==> src/rtl/leitor_musica.sv <==
// ----------------------------------------------------------------------------
// leitor_musica -- song playback sequencer.
//
// Walks the words of one song in the external 16 x 32 note/tempo memory. The
// memory has one cycle of synchronous read latency. Each note is held for
// 'tempo' units of TICKS_POR_UNIDADE clock cycles. Playback stops at the
// end-of-song marker or after word 31.
//
// Ports:
//   clk            system clock, rising edge
//   reset          synchronous, active-high reset
//   iniciar        start pulse, accepted only when idle
//   parar          synchronous abort, accepted in any state
//   pausa          level, freezes note timing while high
//   musica_sel     song to play, sampled when iniciar is accepted
//   nota_mem       memory note output
//   tempo_mem      memory tempo output
//   fim_musica_mem memory end-of-song marker
//   musica, addr   registered song select and word address to the memory
//   nota_atual     note currently playing (0 = rest)
//   tocando        sound enable for the tone generator
//   ocupado        high whenever the sequencer is not idle
//   fim            one-cycle pulse on normal song completion
// ----------------------------------------------------------------------------
module leitor_musica #(
   parameter int TICKS_POR_UNIDADE = 12500000,
   parameter int CONT_WIDTH        = $clog2(TICKS_POR_UNIDADE)
) (
   input  logic       clk,
   input  logic       reset,
   input  logic       iniciar,
   input  logic       parar,
   input  logic       pausa,
   input  logic [3:0] musica_sel,
   input  logic [3:0] nota_mem,
   input  logic [3:0] tempo_mem,
   input  logic       fim_musica_mem,
   output logic [3:0] musica,
   output logic [4:0] addr,
   output logic [3:0] nota_atual,
   output logic       tocando,
   output logic       ocupado,
   output logic       fim
);

   typedef enum logic [2:0] {OCIOSO, BUSCA, CARREGA, TOCA, FIM} estado_t;

   localparam logic [CONT_WIDTH-1:0] TICK_MAX = CONT_WIDTH'(TICKS_POR_UNIDADE - 1);

   estado_t               estado_q, estado_d;
   logic [3:0]            musica_q, musica_d;
   logic [4:0]            addr_q, addr_d;
   logic [3:0]            nota_q, nota_d;
   logic                  tocando_q, tocando_d;
   logic                  fim_q, fim_d;
   logic [CONT_WIDTH-1:0] tick_q, tick_d;
   logic [3:0]            unid_q, unid_d;

   always_comb begin
      // NOTE: every variable gets its hold value first so no path through the
      // case statement leaves one unassigned, which would infer a latch.
      estado_d  = estado_q;
      musica_d  = musica_q;
      addr_d    = addr_q;
      nota_d    = nota_q;
      tocando_d = tocando_q;
      fim_d     = 1'b0;
      tick_d    = tick_q;
      unid_d    = unid_q;

      if (parar) begin
         // Abort: silent return to idle, address and song kept for inspection.
         estado_d  = OCIOSO;
         nota_d    = 4'd0;
         tocando_d = 1'b0;
         tick_d    = '0;
         unid_d    = 4'd0;
      end else begin
         unique case (estado_q)
            OCIOSO: begin
               if (iniciar) begin
                  musica_d = musica_sel;
                  addr_d   = 5'd0;
                  estado_d = BUSCA;
               end
            end
            BUSCA: estado_d = CARREGA;   // memory is registering addr
            CARREGA: begin
               if (fim_musica_mem) begin
                  estado_d = FIM;
                  fim_d    = 1'b1;       // fim is high while in FIM
               end else begin
                  nota_d    = nota_mem;
                  tocando_d = (nota_mem != 4'd0);
                  unid_d    = (tempo_mem == 4'd0) ? 4'd1 : tempo_mem;
                  tick_d    = '0;
                  estado_d  = TOCA;
               end
            end
            TOCA: begin
               if (!pausa) begin
                  if (tick_q == TICK_MAX) begin
                     tick_d = '0;
                     unid_d = unid_q - 4'd1;
                     if (unid_q == 4'd1) begin
                        if (addr_q == 5'd31) begin
                           estado_d = FIM;  // no wrap past the last word
                           fim_d    = 1'b1;
                        end else begin
                           addr_d   = addr_q + 5'd1;
                           estado_d = BUSCA;
                        end
                     end
                  end else begin
                     tick_d = CONT_WIDTH'(tick_q + 1);
                  end
               end
            end
            FIM: begin
               nota_d    = 4'd0;
               tocando_d = 1'b0;
               estado_d  = OCIOSO;
            end
            default: estado_d = OCIOSO;
         endcase
      end
   end

   // NOTE: state registers use non-blocking assignments so every flop samples
   // the pre-edge values, independent of statement order.
   always_ff @(posedge clk) begin
      if (reset) begin
         estado_q  <= OCIOSO;
         musica_q  <= 4'd0;
         addr_q    <= 5'd0;
         nota_q    <= 4'd0;
         tocando_q <= 1'b0;
         fim_q     <= 1'b0;
         tick_q    <= '0;
         unid_q    <= 4'd0;
      end else begin
         estado_q  <= estado_d;
         musica_q  <= musica_d;
         addr_q    <= addr_d;
         nota_q    <= nota_d;
         tocando_q <= tocando_d;
         fim_q     <= fim_d;
         tick_q    <= tick_d;
         unid_q    <= unid_d;
      end
   end

   assign musica     = musica_q;
   assign addr       = addr_q;
   assign nota_atual = nota_q;
   assign tocando    = tocando_q & ~pausa;   // pause mutes immediately
   assign ocupado    = (estado_q != OCIOSO);
   assign fim        = fim_q;

endmodule

==> config.mk <==
export PLATFORM = asap7
export DESIGN_NAME = leitor_musica
export DESIGN_NICKNAME = d
export VERILOG_FILES = /design/src/rtl/leitor_musica.sv
export SDC_FILE = /design/constraint.sdc
export NUM_CORES = 1
export LEC_CHECK = 0
export ABC_AREA = 1
export BUFFER_PORTS_ARGS = -buffer_cell BUFx2_ASAP7_75t_R
export CAP_MARGIN = 20
export CORE_ASPECT_RATIO = 1.2
export CORE_MARGIN = 1.5
export CORE_UTILIZATION = 60
export CORNER = WC
export DETAILED_ROUTE_END_ITERATION = 7
export PLACE_DENSITY = 0.82
export SKIP_LAST_GASP = 1
export SLEW_MARGIN = 20
export SYNTH_ARGS = -nofsm -noshare
export SYNTH_HDL_FRONTEND = slang
export SYNTH_SLANG_ARGS = --single-unit
==> constraint.sdc <==
# times in ps, capacitances in fF
create_clock -name clk -period 480 [get_ports clk]
set_input_delay 96 -clock clk [delete_from_list [all_inputs] [get_ports clk]]
set_output_delay 96 -clock clk [all_outputs]
set_load 5 [all_outputs]
* Yosys cells after proc, flatten, opt, wreduce, memory -nomap -nowiden
Index checks and enable logic that the tools add are counted.
Widths: inputs -> output; s select.
** Cells by class
- Reductions and logical operators :: 14
- Bitwise logic cells :: 3
- Multiplexer cells :: 32
- Add/sub/neg operators :: 3
- Equality and inequality tests :: 13
** Operators with widths (number)
- $mux 24 :: 3
- $pmux 24 s2 :: 1
- $mux 5 :: 5
- $add 24x1->24 const B :: 1
- $eq 24x24->1 const B :: 1
- $mux 4 :: 5
- $mux 3 :: 6
- $pmux 4 s2 :: 2
- $ne 2x2->1 const B :: 6
- $pmux 3 s4 :: 1
- $pmux 5 s2 :: 1
- $reduce_and 4->1 :: 2
- $reduce_and 7->1 :: 1
- $eq 3x2->1 const B :: 2
- $mux 1 :: 6
- $reduce_and 3->1 :: 2
- $reduce_bool 2->1 :: 3
- $add 5x1->5 const B :: 1
- $eq 5x5->1 const B :: 1
- $eq 4x1->1 const B :: 1
- $logic_not 4->1 :: 1
- $pmux 1 s2 :: 2
- $reduce_bool 4->1 :: 1
- $sub 4x1->4 const B :: 1
- other kinds (8) :: 9
** Word-level totals
- Output and inout port bits :: 16
- Word-level logic and storage cells :: 73
- Register bits :: 46
- Input port bits :: 18

* Longest topological paths before layout
Gate-level depths: netlist of the first run.
- Word-level depth :: 6
- Depth in mapped cells :: 10
- Mapped depth without buffers :: 9

* Least setup slack after synthesis of the first run
Ideal clock, no wire load.
- Path kind :: register -> register
- Start :: reg tick_q[0]
- End :: reg tick_q[9]
- Path buffers :: 0
- Data required time :: 450.8 ps
- Stages on the path, launching flop included :: 9
- Setup slack :: 76.0 ps
- Clock period less this slack :: 404.0 ps
- Arrival :: 374.9 ps
- Setup time :: 29.2 ps
- Path through :: DFFHQNx1 -> NOR2x2 -> NAND2x2 -> NOR2x1 -> INVx1 -> AOI21x1 -> NAND2x2 -> OR2x2 -> AND3x4
** Between the ends
- Longest elaborated chain between the ends :: 4
- Elaborated cells between the ends (all ways) :: 5
- Those cells by class :: 1 x add/sub; 1 x eq/ne; 3 x mux
** Ends and longest elaborated chain
- from (decl) :: RTL line 56 : logic [CONT_WIDTH-1:0] tick_q, tick_d;
- from (signal assigned) :: RTL line 148 : tick_q <= tick_d;
- $add 24x1->24 or $eq 24x24->1 (tied branches) :: RTL line 115, 102
- $mux 24 (*) :: RTL line 102 : if (tick_q == TICK_MAX) begin
- $mux 24 (*) :: RTL line 101 : if (!pausa) begin
- $pmux 24 s2 (*) :: RTL line 79 : unique case (estado_q)
Every way passes the cells marked *; elsewhere a longest branch is shown, timed or not. The select of a mux whose other input is x is not followed.
A chain may end at the register's enable or synchronous reset.

* Worst setup path in the final report of the first run
- Start :: reg estado_q[2]
- End :: out ocupado
** Between the ends
- Longest elaborated chain between the ends :: 1
** Ends and longest elaborated chain
- from (decl) :: RTL line 50 : estado_t estado_q, estado_d;
- from (signal assigned) :: RTL line 142 : estado_q <= estado_d;
- $reduce_bool 3->1 :: RTL line 157 : assign ocupado = (estado_q != OCIOSO);
- to (decl) :: RTL line 42 : output logic ocupado,
Every way passes these cells.

==> results of run 1 <==
==> timing repair <==
item,4_1_cts,5_1_grt
setup buffers,0,2
setup endpoints to repair,0,1
resized for setup,0,0
==> cell usage after synthesis, drive strengths merged <==
| cell | number | area [sq um] |
|---|---|---|
| NOR2 | 70 | 6.65 |
| NAND2 | 69 | 6.56 |
| INV | 64 | 2.95 |
| DFFHQN | 46 | 13.4 |
| AOI21 | 32 | 3.73 |
| AND3 | 23 | 2.38 |
| OA21 | 21 | 2.14 |
| OAI21 | 15 | 1.75 |
| BUF | 12 | 1.39 |
| AND2 | 9 | 0.787 |
| NAND3 | 8 | 1.28 |
| AND4 | 7 | 0.714 |
| NOR3 | 7 | 1.52 |
| OR3 | 5 | 0.437 |
| XOR2 | 5 | 0.802 |
| AO21 | 4 | 0.350 |
| OR4 | 2 | 0.204 |
| XNOR2 | 2 | 0.321 |
| AO221 | 1 | 0.146 |
| AO22 | 1 | 0.131 |
| OA211 | 1 | 0.117 |
| OR2 | 1 | 0.0875 |
| OR5 | 1 | 0.117 |
==> path summary, 6_finish.rpt <==
check         startpoint  endpoint  slack, ps  depth (start not counted)
max          estado_q[2]   ocupado         21                          4
min                reset   addr[3]         34                          2
max reg2reg  estado_q[1]   addr[1]         36                          8
min reg2reg      addr[4]   addr[4]         83                          1
==> final cells by class <==
cell class	count	area share (%)
Clock buffer	7	0.972
Tap cell	70	3.89
Sequential cell	46	25.6
Timing Repair Buffer	45	6.25
Clock inverter	1	0.139
Inverter	64	5.61
Multi-Input combinational cell	284	57.6
==> critical path, cell delays in order (launching register included) <==
cell and delay [ps]:
DFFHQNx1_ASAP7_75t_R 114, NAND2x1_ASAP7_75t_R 47, NOR2x1_ASAP7_75t_R 34, INVx1_ASAP7_75t_R 32
BUFx2_ASAP7_75t_R 50
==> flip-flops by register name (all words and copies together), names as in the netlist <==
register / cells
nota_atual: 4
musica: 4
addr: 5
estado_q: 3
unid_q: 4
tocando_q: 1
tick_q: 24
fim: 1
==> where the power goes <==
part           switching [mW]  total [mW]  internal (mW)  leakage (nW)
Clock                  0.0284      0.0407         0.0123          7.66
Combinational          0.0139      0.0227        0.00824           487
Sequential           0.000737      0.0912         0.0903           116
==> kinds of logic after synthesis <==
| kind of cell | after synthesis |
|---|---|
| XOR/XNOR | 7 |
| AND/OR/NAND/NOR | 202 |
| buffers and inverters | 76 |
| AO/OA/AOI/OAI | 75 |
| flip-flops | 46 |
==> stage by stage <==
step	hold slack, ps	area [sq um]	utilization (%)	setup WS, ps
detailed placement	85.7	51.8	67.6	48.1
global route	29.5	52.5	68.6	2.60
global placement	84.2	51.8	67.6	52.8
floorplan	80.3	48.0	-	76.0
finish	34.2	52.5	68.6	21.3
CTS	32.5	52.3	68.4	13.8
==> metal layers <==
metal  share of wire, %  global-route usage [%]
M7                    0                       0
M6                    0                       0
M3                   55                    17.2
M4                  4.5                    1.33
M5                  3.2                    2.12
M2                   37                    14.8
==> reports/summary.json, run 1 <==
{
  "routing": {
    "routed_wirelength_microns": 837,
    "dr_wl_m3_microns": 459,
    "m4WireLength_microns": 38,
    "vias": 3206,
    "post-route-drc-count": 0,
    "route.antenna.remaining_nets": 0,
    "wl_m2_microns": 311,
    "via_per_inst": 6.20,
    "wl_per_cell_microns": 1.62,
    "drt_pass1_iterations": 2,
    "initialDrtViolationCount": 18
  },
  "setup_path": {
    "setup.worst_path.class": "reg2out",
    "startpoint_types": "flop",
    "crit_path_end_kind": "primary output",
    "cp_data_required_time_ps": 384,
    "worstPathMaxFanout": 4,
    "crit_arrival_ps": 363
  },
  "synthesis": {
    "dominant_combinational_cell_family_by_area_after_synthesis": "simple AND/OR/NAND/NOR gates",
    "syn_avg_cell_area_sq_um": 0.118,
    "post_synth_and_or_nand_nor_area_fraction_pct": 43.2,
    "synth_nets": 424,
    "synth_cell_types": 35,
    "synth-adder-area-share_pct": 0,
    "synthesized_area_fraction_occupied_by_xor_and_xnor_cells_pct": 2.34,
    "synth.yosys.seq_area_share_pct": 28.0,
    "syn_area_sq_um": 48.0,
    "synth_warnings": 1,
    "postSynthRegisterBits": 46,
    "netlist_instances": 406,
    "synth-compound-area-share_pct": 17.4
  },
  "layout": {
    "layout.cells.most_common": "NOR2x1_ASAP7_75t_R",
    "num-fill-cells": 437,
    "combined_area_of_the_multi_input_logic_cells_sq_um": 30.2,
    "nets": 464,
    "layout-area-overhead-vs-synth_pct": 9.42,
    "ff_latch_area_sq_um": 13.4,
    "insertedDiodeCount": 0,
    "mostFrequentLayoutCells": "NOR2x1_ASAP7_75t_R (61), NAND2x1_ASAP7_75t_R (60), INVx1_ASAP7_75t_R (57), BUFx2_ASAP7_75t_R (52), DFFHQNx1_ASAP7_75t_R (46)",
    "drive_gt1_share_pct": 27.7,
    "final_non_filler_cells": 517
  },
  "place": {
    "hpwlAfterDp_microns": 699,
    "place.port_buffers": 33,
    "globalplace.congestion": 0.549,
    "dpl_cells": 507
  },
  "grt": {
    "globalRouteOverflowTotal": 0,
    "grt_pass1_wl_microns": 1400,
    "grt_util_all_layers_pct": 7.41,
    "grt_pass1_vias": 3178,
    "pin_count_of_the_biggest_net_entering_global_routing": 14
  },
  "clock_network": {
    "cts_made_buffers": 5,
    "ctsHoldBuffers": 0,
    "tritoncts_num_sinks": 46,
    "clk_latency_ps": 84,
    "ctsLongestPathBuffers": 2,
    "cts_root_buffer": "BUFx2_ASAP7_75t_R",
    "tritoncts_clock_tree": "built",
    "cts.clk_slew.worst_paths_ps": 65,
    "h-tree-depth": 2
  },
  "floorplan": {
    "initial_utilization_pct": 62.7,
    "chipWidth_microns": 11.2,
    "floorplan.rows": 35,
    "die_h_microns": 12.8,
    "ios": 34,
    "die_area_sq_um": 143,
    "floorplan.core_area_sq_um": 76.5
  },
  "timing": {
    "worst-slew-pin-transition_ps": 155,
    "max_freq_ghz": 2.18,
    "hold_viol": 0,
    "worst_clock_skew_ps": 8.83,
    "final.setup.tns_ps": 0,
    "rsz0062_at_grt": "no",
    "setup-violations-final": 0,
    "final_period_minus_worst_setup_slack_ps": 459,
    "finalMaxSlewViolations": 0,
    "min_period_over_period_pct": 95.6,
    "relSlewSlack_pct": 51.5
  },
  "run": {
    "max_cap_viol_count": 0
  },
  "power_and_ir_drop": {
    "power_density_mw_per_mm2": 2940,
    "fin_total_pwr_mw": 0.155,
    "power.ir.vdd_worst_mv": 1.07,
    "power.leakage_nw": 611
  },
  "hold_path": {
    "timing.hold.worst.class": "in2reg"
  },
  "outcome": {
    "outcome": "finished, final reports clean"
  }
}
Note: power is estimated with default switching activity, not from simulation.
==> inputs of run 2 (changes only) <==
==> constraint.sdc (replaced) <==
# times in ps, capacitances in fF
create_clock -name clk -period 480 [get_ports clk]
set_input_delay 96 -clock clk [delete_from_list [all_inputs] [get_ports clk]]
set_output_delay 96 -clock clk [all_outputs]
set_load 10 [all_outputs]
==> reports/summary.json, run 2 (synthesis gave the netlist of run 1 again) <==
{
  "layout": {
    "finalInstanceArea": {"value": 52.6, "unit": "sq um", "change": "+0.17%"},
    "num-fill-cells": {"value": 442, "change": "+1.1%"},
    "drive_gt1_share": {"value": 27.9, "unit": "%", "change": "+0.16 points"},
    "mostFrequentLayoutCells": "NOR2x1_ASAP7_75t_R (61), NAND2x1_ASAP7_75t_R (60), INVx1_ASAP7_75t_R (57), BUFx2_ASAP7_75t_R (52), DFFHQNx1_ASAP7_75t_R (46)",
    "nets": {"value": 465, "change": "+0.22%"},
    "layout-area-overhead-vs-synth_pct": 9.61,
    "max_ffs_per_register": {"value": 24, "change": "unchanged"},
    "registers.top_by_ff_count": "tick_q",
    "insertedDiodeCount": {"value": 0, "change": "unchanged"},
    "layout.cells.most_common": "NOR2x1_ASAP7_75t_R"
  },
  "routing": {
    "route.antenna.remaining_nets": {"value": 0, "change": "unchanged"},
    "m4WireLength": {"value": 37, "unit": "microns", "change": "-2.6%"},
    "vias": {"value": 3236, "change": "+0.94%"},
    "post-route-drc-count": {"value": 0, "change": "unchanged"},
    "dr_wl_m3": {"value": 465, "unit": "microns", "change": "+1.3%"},
    "initialDrtViolationCount": {"value": 19, "change": "+1"},
    "drt_pass1_iterations": {"value": 2, "change": "unchanged"},
    "routed_wirelength": {"value": 841, "unit": "microns", "change": "+0.48%"},
    "wl_per_cell": {"value": 1.62, "unit": "microns", "change": "+0.28%"},
    "wl_m2": {"value": 310, "unit": "microns", "change": "-0.32%"},
    "via_per_inst": {"value": 6.25, "change": "+0.74%"}
  },
  "timing": {
    "max_freq": {"value": 2.19, "unit": "GHz", "change": "+0.51%"},
    "worst-slew-pin-transition": {"value": 156, "unit": "ps", "change": "+0.423 ps"},
    "final_period_minus_worst_setup_slack": {"value": 456, "unit": "ps", "change": "-2.33 ps"},
    "finalMaxSlewViolations": {"value": 0, "change": "unchanged"},
    "hold_viol": {"value": 0, "change": "unchanged"},
    "relSlewSlack": {"value": 51.4, "unit": "%", "change": "-0.13 points"},
    "worst_clock_skew": {"value": 9.14, "unit": "ps", "change": "+0.314 ps"},
    "min_period_over_period": {"value": 95.1, "unit": "%", "change": "-0.48 points"},
    "setup-violations-final": {"value": 0, "change": "unchanged"},
    "rsz0062_at_grt": "no",
    "final.setup.tns": {"value": 0, "unit": "ps", "change": "unchanged"}
  },
  "clock_network": {
    "tritoncts_clock_tree": "built",
    "h-tree-depth": {"value": 2, "change": "unchanged"},
    "ctsLongestPathBuffers": {"value": 2, "change": "unchanged"},
    "cts_root_buffer": "BUFx2_ASAP7_75t_R",
    "cts_made_buffers": {"value": 5, "change": "unchanged"},
    "ctsHoldBuffers": {"value": 0, "change": "unchanged"},
    "clk_latency": {"value": 85, "unit": "ps", "change": "about the same"},
    "cts-resized-gates": {"value": 0, "change": "unchanged"},
    "tritoncts_num_sinks": {"value": 46, "change": "unchanged"},
    "cts.clk_slew.worst_paths": {"value": 67, "unit": "ps", "change": "about the same"}
  },
  "outcome": {
    "outcome": "finished, final reports clean"
  },
  "power_and_ir_drop": {
    "power_density": {"value": 2980, "unit": "mW/mm^2", "change": "+1.3%"},
    "power.leakage": {"value": 613, "unit": "nW", "change": "+0.31%"},
    "power.ir.vdd_worst": {"value": 1.09, "unit": "mV", "change": "+1.7%"}
  },
  "grt": {
    "grt_pass1_vias": {"value": 3194, "change": "+0.50%"},
    "pin_count_of_the_biggest_net_entering_global_routing": {"value": 14, "change": "unchanged"},
    "grt_pass1_wl": {"value": 1400, "unit": "microns", "change": "+0.50%"},
    "grt_util_all_layers": {"value": 7.44, "unit": "%", "change": "+0.034 points"},
    "globalRouteOverflowTotal": {"value": 0, "change": "unchanged"}
  },
  "setup_path": {
    "cp_data_required_time": {"value": 384, "unit": "ps", "change": "about the same"},
    "setup.worst_path.class": "reg2out",
    "startpoint_types": "flop",
    "worstPathMaxFanout": {"value": 4, "change": "unchanged"},
    "ff2ff_setup_slack": {"value": 31, "unit": "ps", "change": "-5 ps"},
    "crit_arrival": {"value": 360, "unit": "ps", "change": "-2 ps"},
    "crit_path_end_kind": "primary output"
  },
  "place": {
    "globalplace.congestion": {"value": 0.549, "change": "unchanged"},
    "hpwlAfterDp": {"value": 699, "unit": "microns", "change": "unchanged"},
    "placedInstanceArea": {"value": 51.8, "unit": "sq um", "change": "unchanged"},
    "place.port_buffers": {"value": 33, "change": "unchanged"}
  },
  "floorplan": {
    "die_area": {"value": 143, "unit": "sq um", "change": "unchanged"},
    "initial_utilization": {"value": 62.7, "unit": "%", "change": "unchanged"},
    "die_h": {"value": 12.8, "unit": "microns", "change": "unchanged"},
    "floorplan.rows": {"value": 35, "change": "unchanged"},
    "chipWidth": {"value": 11.2, "unit": "microns", "change": "unchanged"},
    "ios": {"value": 34, "change": "unchanged"},
    "floorplan.core_area": {"value": 76.5, "unit": "sq um", "change": "unchanged"}
  },
  "run": {
    "max_cap_viol_count": {"value": 0, "change": "unchanged"}
  },
  "hold_path": {
    "timing.hold.worst.class": "in2reg"
  }
}
-- run 2: cell type report --
type,count,area (sq um),share of cell area (%)
clock buffers,7,0.510,0.971
clock inverters,1,0.0729,0.139
flip-flops and latches,46,13.4,25.5
inverters,64,2.95,5.60
well taps,70,2.04,3.88
repair buffers,46,3.37,6.41
multi-input cells,284,30.2,57.5
-- run 2: per-layer routing --
layer | global-route usage (%) | part of all wire, % | vias up
M6 | 0 | 0 | 0
M2 | 14.8 | 37 | 1729
M5 | 2.12 | 3.2 | 0
M4 | 1.33 | 4.4 | 26
M3 | 17.3 | 55 | 118
M1 | - | - | 1363
M7 | 0 | 0 | -
-- run 2: worst paths after layout --
path,cells past startpoint,endpoint,from
worst min-delay path,2,addr[3],reset
worst max register to register,9,tick_q[9],estado_q[1]
worst min register to register,1,addr[4],addr[4]
worst max-delay path,4,ocupado,estado_q[0]
-- run 2: through the flow --
stage               hold WS [ps]  setup WS [ps]  power, mW  std cells  util, %
CTS                         32.5           14.0      0.157        517     68.6
global placement            84.2           52.8      0.119        507     67.6
finish                      33.8           23.6      0.157        518     68.7
floorplan                   80.3           61.4      0.115        406        -
detailed placement          85.7           48.1      0.119        507     67.6
global route                29.5           7.16      0.161        518     68.7
-- run 2: repair_timing --
action | 4_1_cts | 5_1_grt
pin swaps | 0 | 0
endpoints found under the setup margin | 1 | 1
setup buffers | 2 | 1
-- run 2: worst max-delay path, cell delays in order (launching register included) --
cell                  delay [ps]
DFFHQNx1_ASAP7_75t_R         114
INVx3_ASAP7_75t_R             31
NOR2x1_ASAP7_75t_R            32
INVx1_ASAP7_75t_R             32
BUFx2_ASAP7_75t_R             66
-- run 2: where the power goes --
group,internal (mW),switching (mW)
Combinational,0.00837,0.0159
Sequential,0.0903,0.000628
Clock,0.0123,0.0287
Total,0.111,0.0453
==> inputs of run 3 (changes only) <==
==> constraint.sdc (replaced) <==
# times in ps, capacitances in fF
create_clock -name clk -period 480 [get_ports clk]
set_input_delay 24 -clock clk [delete_from_list [all_inputs] [get_ports clk]]
set_output_delay 24 -clock clk [all_outputs]
set_load 10 [all_outputs]
==> reports/summary.json, run 3 (synthesis gave the netlist of run 1 again) <==
{
  "clock_network": {
    "tritoncts_num_sinks": {"value": 46, "change": "unchanged"},
    "cts.clk_slew.worst_paths": {"value": 68, "unit": "ps", "change": "+2 ps"},
    "cts_root_buffer": "BUFx2_ASAP7_75t_R",
    "ctsLongestPathBuffers": {"value": 2, "change": "unchanged"},
    "cts.repair_timing.setup_buffer_count": {"value": 0, "change": "-2"},
    "cts_made_buffers": {"value": 5, "change": "unchanged"},
    "clk_latency": {"value": 86, "unit": "ps", "change": "+2 ps"},
    "tritoncts_clock_tree": "built",
    "cts-resized-gates": {"value": 0, "change": "unchanged"},
    "h-tree-depth": {"value": 2, "change": "unchanged"}
  },
  "timing": {
    "final_period_minus_worst_setup_slack": {"value": 450, "unit": "ps", "change": "-5.92 ps"},
    "worst_clock_skew": {"value": 10.4, "unit": "ps", "change": "+1.31 ps"},
    "holdWs": {"value": 9.23, "unit": "ps", "change": "-24.6 ps"},
    "min_period_over_period": {"value": 93.8, "unit": "%", "change": "-1.2 points"},
    "setup-violations-final": {"value": 0, "change": "unchanged"},
    "relSlewSlack": {"value": 51.0, "unit": "%", "change": "-0.33 points"},
    "final.setup.tns": {"value": 0, "unit": "ps", "change": "unchanged"},
    "hold_viol": {"value": 0, "change": "unchanged"},
    "worst-slew-pin-transition": {"value": 157, "unit": "ps", "change": "+1.07 ps"},
    "rsz0062_at_grt": "no",
    "finalMaxSlewViolations": {"value": 0, "change": "unchanged"},
    "max_freq": {"value": 2.22, "unit": "GHz", "change": "+1.3%"}
  },
  "grt": {
    "routing_usage_on_m4": {"value": 1.44, "unit": "%", "change": "+0.11 points"},
    "m3_usage": {"value": 17.7, "unit": "%", "change": "+0.38 points"},
    "globalRouteOverflowTotal": {"value": 0, "change": "unchanged"},
    "grt_util_all_layers": {"value": 7.56, "unit": "%", "change": "+0.12 points"},
    "grt_pass1_vias": {"value": 3298, "change": "+3.3%"},
    "grt_pass1_wl": {"value": 1420, "unit": "microns", "change": "+1.4%"},
    "grtUsagem2": {"value": 15.0, "unit": "%", "change": "+0.15 points"},
    "top_usage_layer": "M3",
    "pin_count_of_the_biggest_net_entering_global_routing": {"value": 14, "change": "unchanged"}
  },
  "floorplan": {
    "floorplan.core_area": {"value": 76.5, "unit": "sq um", "change": "unchanged"},
    "die_h": {"value": 12.8, "unit": "microns", "change": "unchanged"},
    "floorplan.rows": {"value": 35, "change": "unchanged"},
    "chipWidth": {"value": 11.2, "unit": "microns", "change": "unchanged"},
    "die_area": {"value": 143, "unit": "sq um", "change": "unchanged"},
    "ios": {"value": 34, "change": "unchanged"},
    "initial_utilization": {"value": 62.7, "unit": "%", "change": "unchanged"}
  },
  "setup_path": {
    "critical_path.most_common_cell": "BUFx2_ASAP7_75t_R",
    "crit_arrival": {"value": 519, "unit": "ps", "change": "+159 ps"},
    "critical-path-top-delay-family": "simple AND/OR/NAND/NOR gates",
    "crit_path_end_kind": "flop",
    "cp_data_required_time": {"value": 549, "unit": "ps", "change": "+165 ps"},
    "worst_path_max_delay_cell": "DFFHQNx1_ASAP7_75t_R",
    "critPathMaxStageDelay": {"value": 115, "unit": "ps", "change": "+2 ps"},
    "path_buf_inv": {"value": 3, "change": "unchanged"},
    "timing.critical_path.cells": "INVx2 -> NOR2x2 -> NAND2x2 -> BUFx2 -> OR4x1 -> NAND2x1 -> AND4x1 -> BUFx2",
    "setup.worst_path.class": "reg2reg",
    "worstPathMaxFanout": {"value": 8, "change": "+4"},
    "startpoint_types": "flop"
  },
  "power_and_ir_drop": {
    "power_density": {"value": 2950, "unit": "mW/mm^2", "change": "-1.3%"},
    "fin_total_pwr": {"value": 0.159, "unit": "mW", "change": "+1.2%"},
    "power.ir.vdd_worst": {"value": 1.16, "unit": "mV", "change": "+6.6%"},
    "power.leakage": {"value": 629, "unit": "nW", "change": "+2.6%"}
  },
  "routing": {
    "dr_wl_m3": {"value": 472, "unit": "microns", "change": "+1.5%"},
    "post-route-drc-count": {"value": 0, "change": "unchanged"},
    "wl_per_cell": {"value": 1.60, "unit": "microns", "change": "-1.6%"},
    "wl_m2": {"value": 316, "unit": "microns", "change": "+1.9%"},
    "via_per_inst": {"value": 6.28, "change": "+0.58%"},
    "initialDrtViolationCount": {"value": 49, "change": "+30"},
    "route.antenna.remaining_nets": {"value": 0, "change": "unchanged"},
    "routed_wirelength": {"value": 856, "unit": "microns", "change": "+1.8%"},
    "vias": {"value": 3368, "change": "+4.1%"},
    "drt_pass1_iterations": {"value": 3, "change": "+1"},
    "m4WireLength": {"value": 43, "unit": "microns", "change": "+16%"}
  },
  "layout": {
    "max_ffs_per_register": {"value": 24, "change": "unchanged"},
    "finalInstanceArea": {"value": 53.9, "unit": "sq um", "change": "+2.5%"},
    "insertedDiodeCount": {"value": 0, "change": "unchanged"},
    "num-fill-cells": {"value": 422, "change": "-4.5%"},
    "final_non_filler_cells": {"value": 536, "change": "+3.5%"},
    "registers.top_by_ff_count": "tick_q",
    "layout-area-overhead-vs-synth_pct": 12.3,
    "mostFrequentLayoutCells": "BUFx2_ASAP7_75t_R (71), NOR2x1_ASAP7_75t_R (61), NAND2x1_ASAP7_75t_R (60), INVx1_ASAP7_75t_R (57), DFFHQNx1_ASAP7_75t_R (46)",
    "ff_latch_area": {"value": 13.4, "unit": "sq um", "change": "unchanged"},
    "layout.cells.most_common": "BUFx2_ASAP7_75t_R",
    "combined_area_of_the_multi_input_logic_cells": {"value": 30.2, "unit": "sq um", "change": "unchanged"},
    "drive_gt1_share": {"value": 30.7, "unit": "%", "change": "+2.8 points"},
    "nets": {"value": 483, "change": "+3.9%"}
  },
  "hold_path": {
    "timing.hold.worst.class": "in2reg"
  },
  "place": {
    "placedInstanceArea": {"value": 51.6, "unit": "sq um", "change": "-0.28%"},
    "globalplace.congestion": {"value": 0.547, "change": "-0.31%"},
    "hpwlAfterDp": {"value": 692, "unit": "microns", "change": "-1.1%"},
    "place.port_buffers": {"value": 33, "change": "unchanged"},
    "dpl_cells": {"value": 505, "change": "-0.39%"}
  },
  "run": {
    "max_cap_viol_count": {"value": 0, "change": "unchanged"}
  },
  "outcome": {
    "outcome": "finished, final reports clean"
  }
}
-- run 3: power by group --
part	internal [mW]	total, mW	switching, mW	leakage, nW
combinational	0.00977	0.0266	0.0163	505
clock	0.0123	0.0409	0.0286	7.66
sequential	0.0903	0.0912	0.000796	116
total	0.112	0.159	0.0457	629
-- run 3: final timing paths --
path                     from  cells after the start  endpoint  slack (ps)
setup / recovery  estado_q[2]                      8       fim          30
hold / removal          reset                      4   addr[2]           9
setup reg to reg  estado_q[2]                      8       fim          30
hold reg to reg       addr[4]                      1   addr[4]          83
-- run 3: stage by stage --
stage / util [%] / setup slack (ps)
floorplan: - / 61.4
global placement: 67.4 / 54.0
detailed placement: 67.4 / 47.2
CTS: 70.4 / 28.9
global route: 70.4 / 13.6
finish: 70.4 / 29.6
-- run 3: worst reg2reg max path: stages (launching register included) --
cell and delay [ps]:
DFFHQNx1_ASAP7_75t_R 115, INVx2_ASAP7_75t_R 30, NOR2x2_ASAP7_75t_R 26, NAND2x2_ASAP7_75t_R 32, BUFx2_ASAP7_75t_R 55, OR4x1_ASAP7_75t_R 75
NAND2x1_ASAP7_75t_R 29, AND4x1_ASAP7_75t_R 46, BUFx2_ASAP7_75t_R 28
-- run 3: what timing repair did --
| action | in CTS | in global routing |
|---|---|---|
| hold buffers | 23 | 0 |
| hold endpoints to repair | 18 | 0 |
| setup endpoints to repair | 0 | 0 |
-- run 3: area by class of cell --
| class | count | area share [%] |
|---|---|---|
| tap | 70 | 3.79 |
| multi-input combinational | 284 | 56.1 |
| inverter | 64 | 5.47 |
| clock buffer | 7 | 0.947 |
| clock inverter | 1 | 0.135 |
| timing repair buffer | 64 | 8.66 |
| sequential | 46 | 24.9 |
-- run 3: routing by layer --
layer | vias up | part of all wire, %
M1 | 1400 | -
M2 | 1813 | 37
M3 | 131 | 55
M4 | 24 | 5.0
M5 | 0 | 2.8
M6 | 0 | 0
M7 | - | 0
